File: config.mk
export PLATFORM = ihp-sg13g2
export DESIGN_NAME = ula_controle
export DESIGN_NICKNAME = d
export VERILOG_FILES = /design/src/rtl/ula_controle.sv
export SDC_FILE = /design/constraint.sdc
export NUM_CORES = 1
export LEC_CHECK = 0
export CORE_UTILIZATION = 62
export DETAILED_ROUTE_END_ITERATION = 12
export DONT_BUFFER_PORTS = 1
export PLACE_DENSITY = 0.93
export RECOVER_POWER = 25
export SYNTH_ARGS = -nofsm -noshare
export SYNTH_HDL_FRONTEND = slang
export SYNTH_SLANG_ARGS = --single-unit
File: constraint.sdc
create_clock -name clk -period 1.5 [get_ports clk]
set_clock_uncertainty 0.15 [all_clocks]
set_input_delay 0 -clock clk [delete_from_list [all_inputs] [get_ports clk]]
set_output_delay 0 -clock clk [all_outputs]
set_load 0.05 [all_outputs]
File: src/rtl/ula_controle.sv
`timescale 1ns/1ps
// Command-stream front end for an external ULA: parses header/A/B packets, drives the
// operands, waits ULA_LAT edges, captures the result and holds it until accepted downstream.
module ula_controle #(
  parameter int unsigned ULA_LAT = 1
) (
  input  logic       clk,
  input  logic       rst,
  input  logic [7:0] in_dado,
  input  logic       in_valido,
  output logic       in_pronto,
  output logic [7:0] ula_a,
  output logic [7:0] ula_b,
  output logic [2:0] ula_opcode,
  input  logic [7:0] ula_s,
  output logic [7:0] res_dado,
  output logic       res_valido,
  input  logic       res_pronto,
  output logic       erro,
  output logic [7:0] contador
);

  typedef enum logic [2:0] {
    OCIOSO,
    LE_A,
    LE_B,
    EXEC,
    RESULTADO
  } estado_t;

  localparam logic [2:0] OP_NOT  = 3'b101;
  localparam logic [2:0] LAT_INI = 3'(ULA_LAT);

  estado_t    estado_q, estado_d;
  logic [2:0] op_pend_q, op_pend_d;
  logic [7:0] a_pend_q, a_pend_d;
  logic [7:0] ula_a_q, ula_a_d;
  logic [7:0] ula_b_q, ula_b_d;
  logic [2:0] ula_op_q, ula_op_d;
  logic [2:0] cnt_q, cnt_d;
  logic [7:0] res_q, res_d;
  logic       erro_q, erro_d;
  logic [7:0] cont_q, cont_d;

  // Header opcode and operand A are held in pending registers so the ULA inputs only
  // change once the whole packet has arrived.
  always_comb begin
    estado_d   = estado_q;
    op_pend_d  = op_pend_q;
    a_pend_d   = a_pend_q;
    ula_a_d    = ula_a_q;
    ula_b_d    = ula_b_q;
    ula_op_d   = ula_op_q;
    cnt_d      = cnt_q;
    res_d      = res_q;
    erro_d     = erro_q;
    cont_d     = cont_q;
    in_pronto  = 1'b0;
    res_valido = 1'b0;

    case (estado_q)
      OCIOSO: begin
        in_pronto = 1'b1;
        if (in_valido) begin
          if (in_dado[7:3] == 5'd0) begin
            op_pend_d = in_dado[2:0];
            estado_d  = LE_A;
          end else begin
            erro_d = 1'b1;
          end
        end
      end

      LE_A: begin
        in_pronto = 1'b1;
        if (in_valido) begin
          if (op_pend_q == OP_NOT) begin
            ula_a_d  = in_dado;
            ula_b_d  = 8'h00;
            ula_op_d = op_pend_q;
            cnt_d    = LAT_INI;
            estado_d = EXEC;
          end else begin
            a_pend_d = in_dado;
            estado_d = LE_B;
          end
        end
      end

      LE_B: begin
        in_pronto = 1'b1;
        if (in_valido) begin
          ula_a_d  = a_pend_q;
          ula_b_d  = in_dado;
          ula_op_d = op_pend_q;
          cnt_d    = LAT_INI;
          estado_d = EXEC;
        end
      end

      EXEC: begin
        if (cnt_q == 3'd0) begin
          res_d    = ula_s;
          estado_d = RESULTADO;
        end else begin
          cnt_d = cnt_q - 3'd1;
        end
      end

      RESULTADO: begin
        res_valido = 1'b1;
        if (res_pronto) begin
          cont_d   = cont_q + 8'd1;
          estado_d = OCIOSO;
        end
      end

      default: estado_d = OCIOSO;
    endcase
  end

  always_ff @(posedge clk) begin
    if (rst) begin
      estado_q  <= OCIOSO;
      op_pend_q <= 3'b000;
      a_pend_q  <= 8'h00;
      ula_a_q   <= 8'h00;
      ula_b_q   <= 8'h00;
      ula_op_q  <= 3'b000;
      cnt_q     <= 3'd0;
      res_q     <= 8'h00;
      erro_q    <= 1'b0;
      cont_q    <= 8'h00;
    end else begin
      estado_q  <= estado_d;
      op_pend_q <= op_pend_d;
      a_pend_q  <= a_pend_d;
      ula_a_q   <= ula_a_d;
      ula_b_q   <= ula_b_d;
      ula_op_q  <= ula_op_d;
      cnt_q     <= cnt_d;
      res_q     <= res_d;
      erro_q    <= erro_d;
      cont_q    <= cont_d;
    end
  end

  assign ula_a      = ula_a_q;
  assign ula_b      = ula_b_q;
  assign ula_opcode = ula_op_q;
  assign res_dado   = res_q;
  assign erro       = erro_q;
  assign contador   = cont_q;

endmodule

==> impl_metrics.yaml, run 1 <==
routing:
  route.metal3.wl_mm: 4.19
  topRoutingLayerUsed: "Metal5"
  initialDrtViolationCount: 191
  ant_nets: 0
  metal2Wirelength_mm: 5.65
  vias: 2517
  drc: 0
  wl_mm: 10.7
  via_per_inst: 5.95
  wl_metal4_um: 845
  wl_per_cell_um: 25.3
  drtPass1Iterations: 4
timing:
  setup_slack_ns: 0.0232
  final_max_slew_viol_count: 0
  finalCriticalPeriod_ns: 1.48
  setup_violations: 0
  relSlewSlack: 0.858
  drv_fanout: 0
  finalCritPeriodShare: 0.985
  worstMarginPinSlew_ns: 0.355
  holdWs_ns: 0.0398
  hold_viol_final: 0
  max_freq_mhz: 677
  tns_ns: 0
floorplanning:
  tapCellCount: 0
  row_count: 23
  die_height_um: 125
  fp.dieArea_um2: 15600
  fp.dieW_um: 125
  start_util: 0.646
  pin_count: 58
  core_um2: 7760
placed_design:
  io_buffers: 0
  gp_congestion: 0.503
  pre_cts_slack_ns: 0.122
  dp_hpwl_mm: 6.58
cts:
  root_buffer: "buf_4"
  htreeDepth: 3
  clk_pin_slew_worst_paths_ns: 0.06
  tritoncts: "built"
  cts_buffers: 9
  cts.sinks: 53
  clk_path_buf_depth: 2
  worstSkewPairLatency_ns: 0.23
worst_setup_path:
  startpoint_type: "register"
  crit_required_ns: 1.47
  crit_type: "register to register"
  critPathArrivalTime_ns: 1.45
  critPathMaxStageDelay_ns: 0.37
  cp_cell_sequence: "buf_1, nand4_1, xor2_1, nor2_1, dlygate4sd3_1"
  cp_max_fo: 3
  slowest_stage: "dlygate4sd3_1"
  critPathCaptureType: "register"
synthesis:
  netlist_instances: 308
  synth_cell_types: 32
  ys_seq_elements: 53
  avgSynthCellArea_um2: 16.3
  synthFlopType: "dfrbpq_1"
  syn_area_um2: 5020
  yosys_warnings: 1
  synth_seq_area_share: 0.518
global_route:
  grt_max_degree: 41
  grt_pass1_wl_mm: 16.5
  grt.total_usage: 0.0946
  antenna_found_initial: 0
  grt_overflow: 0
  grt_pass1_vias: 2431
finish:
  insertedDiodeCount: 0
  drive_above_1_share: 0.0496
  nets: 442
  fillers: 305
  utilization: 0.803
  areaGrowthSynthToFinish_pct: 24.3
outcome:
  status: "complete, no violations"
power:
  power.leakage_nw: 134
  peakVddDrop_v: 0.00392
  p_per_area_nw_per_um2: 410
  p_total_mw: 2.56
job:
  maxCapViolations: 0
hold_path:
  hold_class: "input port to register"
worst paths after layout:
| path | startpoint | end | slack (ns) | depth (start not counted) |
|---|---|---|---|---|
| max | contador[0]$_SDFFE_PP0P_ | contador[1]$_SDFFE_PP0P_ | 0.02 | 5 |
| min reg2reg | a_pend_q[2]$_SDFFE_PP0P_ | a_pend_q[2]$_SDFFE_PP0P_ | 0.15 | 2 |
| max reg2reg | contador[0]$_SDFFE_PP0P_ | contador[1]$_SDFFE_PP0P_ | 0.02 | 5 |
| min | rst | contador[1]$_SDFFE_PP0P_ | 0.04 | 2 |
final cells by class:
type | instances | area, um^2 | share of cell area
sequential | 53 | 2600 | 0.417
multi-input combinational | 222 | 2160 | 0.347
timing repair buffer | 72 | 880 | 0.141
tie | 53 | 385 | 0.0617
clock buffer | 9 | 131 | 0.0210
inverter | 11 | 59.9 | 0.00960
clock inverter | 3 | 16.3 | 0.00262
registers in the layout, indices dropped and copies added, names as in the netlist:
| register | cells |
|---|---|
| ula_opcode | 3 |
| cnt_q | 3 |
| a_pend_q | 8 |
| estado_q | 3 |
| contador | 8 |
| res_dado | 8 |
| ula_a | 8 |
| erro | 1 |
| op_pend_q | 3 |
| ula_b | 8 |
synth_stat cells, types with 3 or more instances:
library cell,instances,area [um^2]
a21oi_1,35,318
a221oi_1,3,43.5
and2_1,3,27.2
buf_1,14,102
buf_2,5,45.4
dfrbpq_1,53,2600
inv_1,11,59.9
mux2_1,14,254
nand2_1,54,392
nand2b_1,13,118
nand3_1,14,127
nand4_1,4,43.5
nor2_1,12,87.1
nor2b_1,19,172
o21ai_1,22,200
or2_1,3,27.2
or4_1,3,43.5
xor2_1,3,43.5
through the flow:
step	area (um^2)	instances
floorplan	5390	360
global placement	5360	359
detailed placement	5360	359
CTS	6110	408
global route	6230	423
finish	6230	423
cells by family after synthesis:
kind of cell,synth area share
DFF,0.518
xor gates and xnor gates,0.0116
buffers and inverters,0.0506
muxes,0.0506
AOI/OAI and AO/OA,0.119
other,0.00145
and+or+nand+nor,0.250
cells in the final DEF (no fill, tap or decap), types with 2 or more instances in the layout:
cell type	n
and4_1	2
nand4_1	4
or3_1	2
or4_1	3
nor2_2	2
o21ai_1	22
a21oi_1	35
nor2b_1	18
dfrbpq_2	2
a22oi_1	2
dfrbpq_1	51
nor2_1	12
nor3_1	2
nand3b_1	2
mux2_1	14
dlygate4sd3_1	37
buf_4	9
inv_1	14
tiehi	53
nor4_1	2
buf_2	3
nand3_1	14
nand2_1	54
nand2b_1	13
buf_1	31
a221oi_1	3
xor2_1	3
or2_1	3
nor4_2	2
and2_1	3
where the power goes:
part	switching [mW]	internal, mW
registers	0.00747	1.91
clock network	0.303	0.228
logic	0.0621	0.0474
critical path: cells and delay by family, from the launching register on:
family        cells  cell delay, ns
buf+inv           2            0.62
xor+xnor          1            0.15
flops             1            0.19
simple gates      2            0.26
layer usage:
metal,up-vias,GRT usage
Metal2,1135,0.273
Metal1,1263,-
Metal5,-,0
Metal4,3,0.00183
Metal3,116,0.123
timing repair:
action / 4_1_cts / 5_1_grt
gates resized for setup: 0 / 4
endpoints found under the hold margin: 53 / 0
setup buffers: 0 / 8
endpoints found under the setup margin: 0 / 13
hold buffers: 37 / 0
Power figures use the tool's default switching activity.
==> run 2, diff against run 1 <==
--- a/config.mk
+++ b/config.mk
@@ -5,10 +5,10 @@
 export SDC_FILE = /design/constraint.sdc
 export NUM_CORES = 1
 export LEC_CHECK = 0
-export CORE_UTILIZATION = 62
+export CORE_UTILIZATION = 64
 export DETAILED_ROUTE_END_ITERATION = 12
 export DONT_BUFFER_PORTS = 1
-export PLACE_DENSITY = 0.93
+export PLACE_DENSITY = 0.95
 export RECOVER_POWER = 25
 export SYNTH_ARGS = -nofsm -noshare
 export SYNTH_HDL_FRONTEND = slang
==> constraint.sdc (replaced) <==
create_clock -name clk -period 1.9 [get_ports clk]
set_clock_uncertainty 0.15 [all_clocks]
set_input_delay 0 -clock clk [delete_from_list [all_inputs] [get_ports clk]]
set_output_delay 0 -clock clk [all_outputs]
set_load 0.05 [all_outputs]
==> run 2 against run 1 <==
  * Total power shrank 21%
  * Final area shrank 5.3%
  * Combinational power shrank 22%
  * Sequential power shrank 21%
  * Largest cell class unchanged
==> impl_metrics.yaml, run 2 (synthesis gave the netlist of run 1 again) <==
outcome:
  status: "complete, no violations"
placed_design:
  gp_congestion: 0.505
  place_inst: 353
  pre_cts_slack_ns: 0.346
  dp_hpwl_mm: 6.78
  placed_area_um2: 5300
  io_buffers: 0
timing:
  holdWs_ns: 0.0342
  tns_ns: 0
  finalCritPeriodShare: 0.934
  setup_slack_ns: 0.125
  grt_setup_unrepaired: "no"
  drv_fanout: 0
  worstMarginPinSlew_ns: 0.453
  max_freq_mhz: 563
  finalCriticalPeriod_ns: 1.78
  relSlewSlack: 0.819
  final_max_slew_viol_count: 0
  setup_violations: 0
  hold_viol_final: 0
worst_setup_path:
  cp_cell_sequence: "buf_1, nor2b_1, and4_1, nand2_1, dlygate4sd3_1, a21oi_1"
  slowest_stage: "dlygate4sd3_1"
  crit_type: "register to register"
  critPathMaxStageDelay_ns: 0.40
  cp.buffers_inverters: 2
  r2r-start: "estado_q[1]$_SDFFE_PP0P_"
  cp_max_fo: 8
  reg2reg_slack_ns: 0.12
  critPathCaptureType: "register"
  critPathArrivalTime_ns: 1.73
  crit_required_ns: 1.86
  reg2regPathDepth: 6
  cpLargestDelayFamily: "simple AND/OR/NAND/NOR gates"
  startpoint_type: "register"
  r2r_end: "op_pend_q[1]$_SDFFE_PP0P_"
floorplanning:
  core_um2: 7640
  start_util: 0.657
  fp.dieArea_um2: 15300
  fp.dieW_um: 124
  die_height_um: 124
  tapCellCount: 0
  row_count: 23
  pin_count: 58
power:
  p_sw_frac: 0.146
  power.leakage_nw: 141
  internal-power_mw: 1.72
  p_per_area_nw_per_um2: 341
  seq_power_share: 0.750
  p_comb_frac: 0.043
  power.switching_uw: 294
  clkPwrFrac: 0.207
  p_total_mw: 2.02
  peakVddDrop_v: 0.00594
routing:
  via_per_inst: 6.09
  vias: 2425
  drc: 0
  ant_nets: 0
  metal2Wirelength_mm: 5.61
  initialDrtViolationCount: 221
  route.metal3.wl_mm: 3.85
  wl_per_cell_um: 25.5
  drtPass1Iterations: 4
  wl_metal4_um: 676
  wl_mm: 10.1
global_route:
  grt_max_degree: 58
  grt_pass1_wl_mm: 15.8
  grt.total_usage: 0.0924
  grt_overflow: 0
  grt_pass1_vias: 2393
  antenna_found_initial: 0
finish:
  final_common_cell: "nand2_1"
  layout.cells.non_filler: 398
  fin_area_um2: 5910
  utilization: 0.773
  insertedDiodeCount: 0
  final_cell_mix: "nand2_1, dfrbpq_1, tiehi"
  areaGrowthSynthToFinish_pct: 17.7
  drive_above_1_share: 0.0352
  nets: 417
cts:
  htreeDepth: 3
  cts_resized: 0
  tritoncts: "built"
  postCtsSetupBuffers: 0
  clk_path_buf_depth: 2
  worstSkewPairLatency_ns: 0.25
  root_buffer: "buf_4"
  cts_buffers: 9
  clk_pin_slew_worst_paths_ns: 0.06
  cts.sinks: 53
hold_path:
  hold_class: "input port to register"
  min_to: "op_pend_q[2]$_SDFFE_PP0P_"
  min_delay_path_depth: 4
  worstHoldStart: "in_dado[5]"
job:
  maxCapViolations: 0
[run 2: power by group through the flow]
stage | clock, mW | sequential, mW | combinational (mW)
finish | 0.418 | 1.51 | 0.0858
global route | 0.466 | 1.51 | 0.0949
CTS | 0.424 | 1.51 | 0.0771
detailed placement | 0 | 1.53 | 0.0338
global placement | 0 | 1.53 | 0.0328
floorplan | 0 | 1.53 | 0.0384
[run 2: final cells by class]
cell class	instances	area [um^2]
inverter	11	59.9
clock buffer	9	131
clock inverter	3	16.3
timing repair buffer	47	559
sequential	53	2600
tie	53	385
multi-input combinational	222	2160
fill	310	1730
[run 2: worst max-delay path by stage]
stage | start | endpoint | slack, ns | depth (start not counted)
6_report | estado_q[1]$_SDFFE_PP0P_ | op_pend_q[1]$_SDFFE_PP0P_ | 0.12 | 6
2_1_floorplan | contador[0]$_SDFFE_PP0P_ | contador[6]$_SDFFE_PP0P_ | 0.56 | 4
4_1_cts | estado_q[1]$_SDFFE_PP0P_ | op_pend_q[0]$_SDFFE_PP0P_ | 0.15 | 6
3_3_place_gp | contador[0]$_SDFFE_PP0P_ | contador[6]$_SDFFE_PP0P_ | 0.45 | 4
5_1_grt | estado_q[1]$_SDFFE_PP0P_ | op_pend_q[1]$_SDFFE_PP0P_ | 0.03 | 6
3_5_place_dp | estado_q[0]$_SDFFE_PP0P_ | res_dado[0]$_SDFFE_PP0P_ | 0.35 | 7
[run 2: worst register-to-register path, delay by kind of cell, from the launching register on]
| kind | cells | stage delay (ns) |
|---|---|---|
| flip-flops | 1 | 0.26 |
| AND/OR/NAND/NOR | 3 | 0.59 |
| AO/OA/AOI/OAI | 1 | 0.09 |
| buffers and inverters | 2 | 0.55 |
[run 2: timing repair]
item	4_1_cts	5_1_grt
hold buffers	24	0
endpoints found under the hold margin	53	0
setup endpoints to repair	0	0
[run 2: per-layer routing]
layer	GRT usage	up-vias	part of all wire
Metal1	-	1212	-
Metal2	0.267	1100	0.55
Metal3	0.117	113	0.38
Metal4	0.00643	0	0.067
Metal5	0	-	0
==> run 3, diff against run 2 <==
--- a/config.mk
+++ b/config.mk
@@ -10,6 +10,7 @@
 export DONT_BUFFER_PORTS = 1
 export PLACE_DENSITY = 0.95
 export RECOVER_POWER = 25
+export SETUP_SLACK_MARGIN = 0.5
 export SYNTH_ARGS = -nofsm -noshare
 export SYNTH_HDL_FRONTEND = slang
 export SYNTH_SLANG_ARGS = --single-unit
==> run 3 against run 2 <==
  * The run now ends with hold timing unresolved
  * Final cell count up 2.5%
  * Global-route usage down 0.072 points
  * Hold slack worse by 0.37 ns
  * First-iteration DRC count up 13%
  * Via count up 1.2%
  * Core utilization up 3.0 points
  * Maximum frequency up 30%
  * Clock power up 1%
  * Final area up 3.9%
  * Largest cell class unchanged
  * Highest routed layer unchanged
==> impl_metrics.yaml, run 3 (synthesis gave the netlist of run 1 again) <==
routing:
  initialDrtViolationCount: 250
  via_per_inst: 6.01
  drc: 0
  wl_mm: 10.4
  ant_nets: 0
  drtPass1Iterations: 4
  vias: 2454
  wl_per_cell_um: 25.4
timing:
  setup_slack_ns: 0.537
  drv_fanout: 0
  hold_viol_final: 44
  final_max_slew_viol_count: 0
  grt_setup_unrepaired: "yes"
  finalCritPeriodShare: 0.717
  worstMarginPinSlew_ns: 0.454
  relSlewSlack: 0.819
  holdWs_ns: -0.338
  finalCriticalPeriod_ns: 1.36
  tns_ns: 0
  setup_violations: 0
  max_freq_mhz: 734
worst_setup_path:
  startpoint_type: "register"
  critPathArrivalTime_ns: 1.33
  critPathCaptureType: "register"
  cp_max_fo: 5
  crit_type: "register to register"
  crit_required_ns: 1.87
outcome:
  violations: "hold timing"
  status: "complete, but fails checks"
finish:
  insertedDiodeCount: 0
  final_cell_mix: "nand2_1, tiehi, dfrbpq_1"
  final_common_cell: "nand2_1"
  nets: 427
  fin_area_um2: 6130
  drive_above_1_share: 0.0711
  layout.cells.non_filler: 408
  utilization: 0.803
  areaGrowthSynthToFinish_pct: 22.3
  fillers: 293
placed_design:
  gp_congestion: 0.505
  pre_cts_slack_ns: 0.346
  placed_area_um2: 5300
  io_buffers: 0
  place_inst: 353
  dp_hpwl_mm: 6.78
floorplanning:
  fp.dieW_um: 124
  die_height_um: 124
  core_um2: 7640
  row_count: 23
  fp.dieArea_um2: 15300
  start_util: 0.657
  tapCellCount: 0
  pin_count: 58
global_route:
  grt_pass1_wl_mm: 15.9
  antenna_found_initial: 0
  grt_pass1_vias: 2438
  grt.total_usage: 0.0917
  grt_overflow: 0
  grt_max_degree: 58
power:
  p_total_mw: 2.01
  peakVddDrop_v: 0.00468
  power.leakage_nw: 132
  p_per_area_nw_per_um2: 327
cts:
  cts.sinks: 53
  clk_path_buf_depth: 2
  worstSkewPairLatency_ns: 0.24
  cts_buffers: 9
  htreeDepth: 3
  clk_pin_slew_worst_paths_ns: 0.06
  tritoncts: "built"
  root_buffer: "buf_4"
job:
  maxCapViolations: 0
hold_path:
  hold_class: "input port to register"
[run 3: repair_timing]
item,in CTS,in global routing
pin swaps,2,1
setup buffers,3,3
endpoints found under the hold margin,53,44
hold buffers,29,8
gates resized for setup,3,13
endpoints found under the setup margin,17,37
[run 3: layout make-up]
class	instances	area (um^2)	share of cell area
Clock buffer	9	131	0.0213
Tie cell	53	385	0.0627
Sequential cell	53	2600	0.424
Multi-Input combinational cell	222	2170	0.354
Timing Repair Buffer	57	773	0.126
Clock inverter	3	16.3	0.00266
Inverter	11	59.9	0.00976
[run 3: where the power goes]
group | switching (mW) | total, mW | internal (mW)
clock | 0.244 | 0.423 | 0.180
combinational | 0.0403 | 0.0728 | 0.0324
sequential | 0.00580 | 1.51 | 1.51
[run 3: worst paths after layout]
check,slack (ns),start,endpoint,cells after the start
min,-0.34,rst,a_pend_q[6]$_SDFFE_PP0P_,1
min reg2reg,0.15,a_pend_q[1]$_SDFFE_PP0P_,a_pend_q[1]$_SDFFE_PP0P_,2
max reg2reg,0.54,contador[1]$_SDFFE_PP0P_,contador[6]$_SDFFE_PP0P_,5
max,0.54,contador[1]$_SDFFE_PP0P_,contador[6]$_SDFFE_PP0P_,5
[run 3: critical path, stage by stage, from the launching register on]
cell and delay [ns]:
dfrbpq_1 0.36, and3_1 0.22, nand4_1 0.13, buf_4 0.12, nor3_2 0.09, mux2_1 0.18
[run 3: per-layer routing]
| layer | routed length, um | GRT usage | up-vias |
|---|---|---|---|
| Metal5 | 0 | 0 | - |
| Metal3 | 3770 | 0.120 | 97 |
| Metal1 | - | - | 1228 |
| Metal2 | 5930 | 0.266 | 1129 |
| Metal4 | 666 | 0 | 0 |
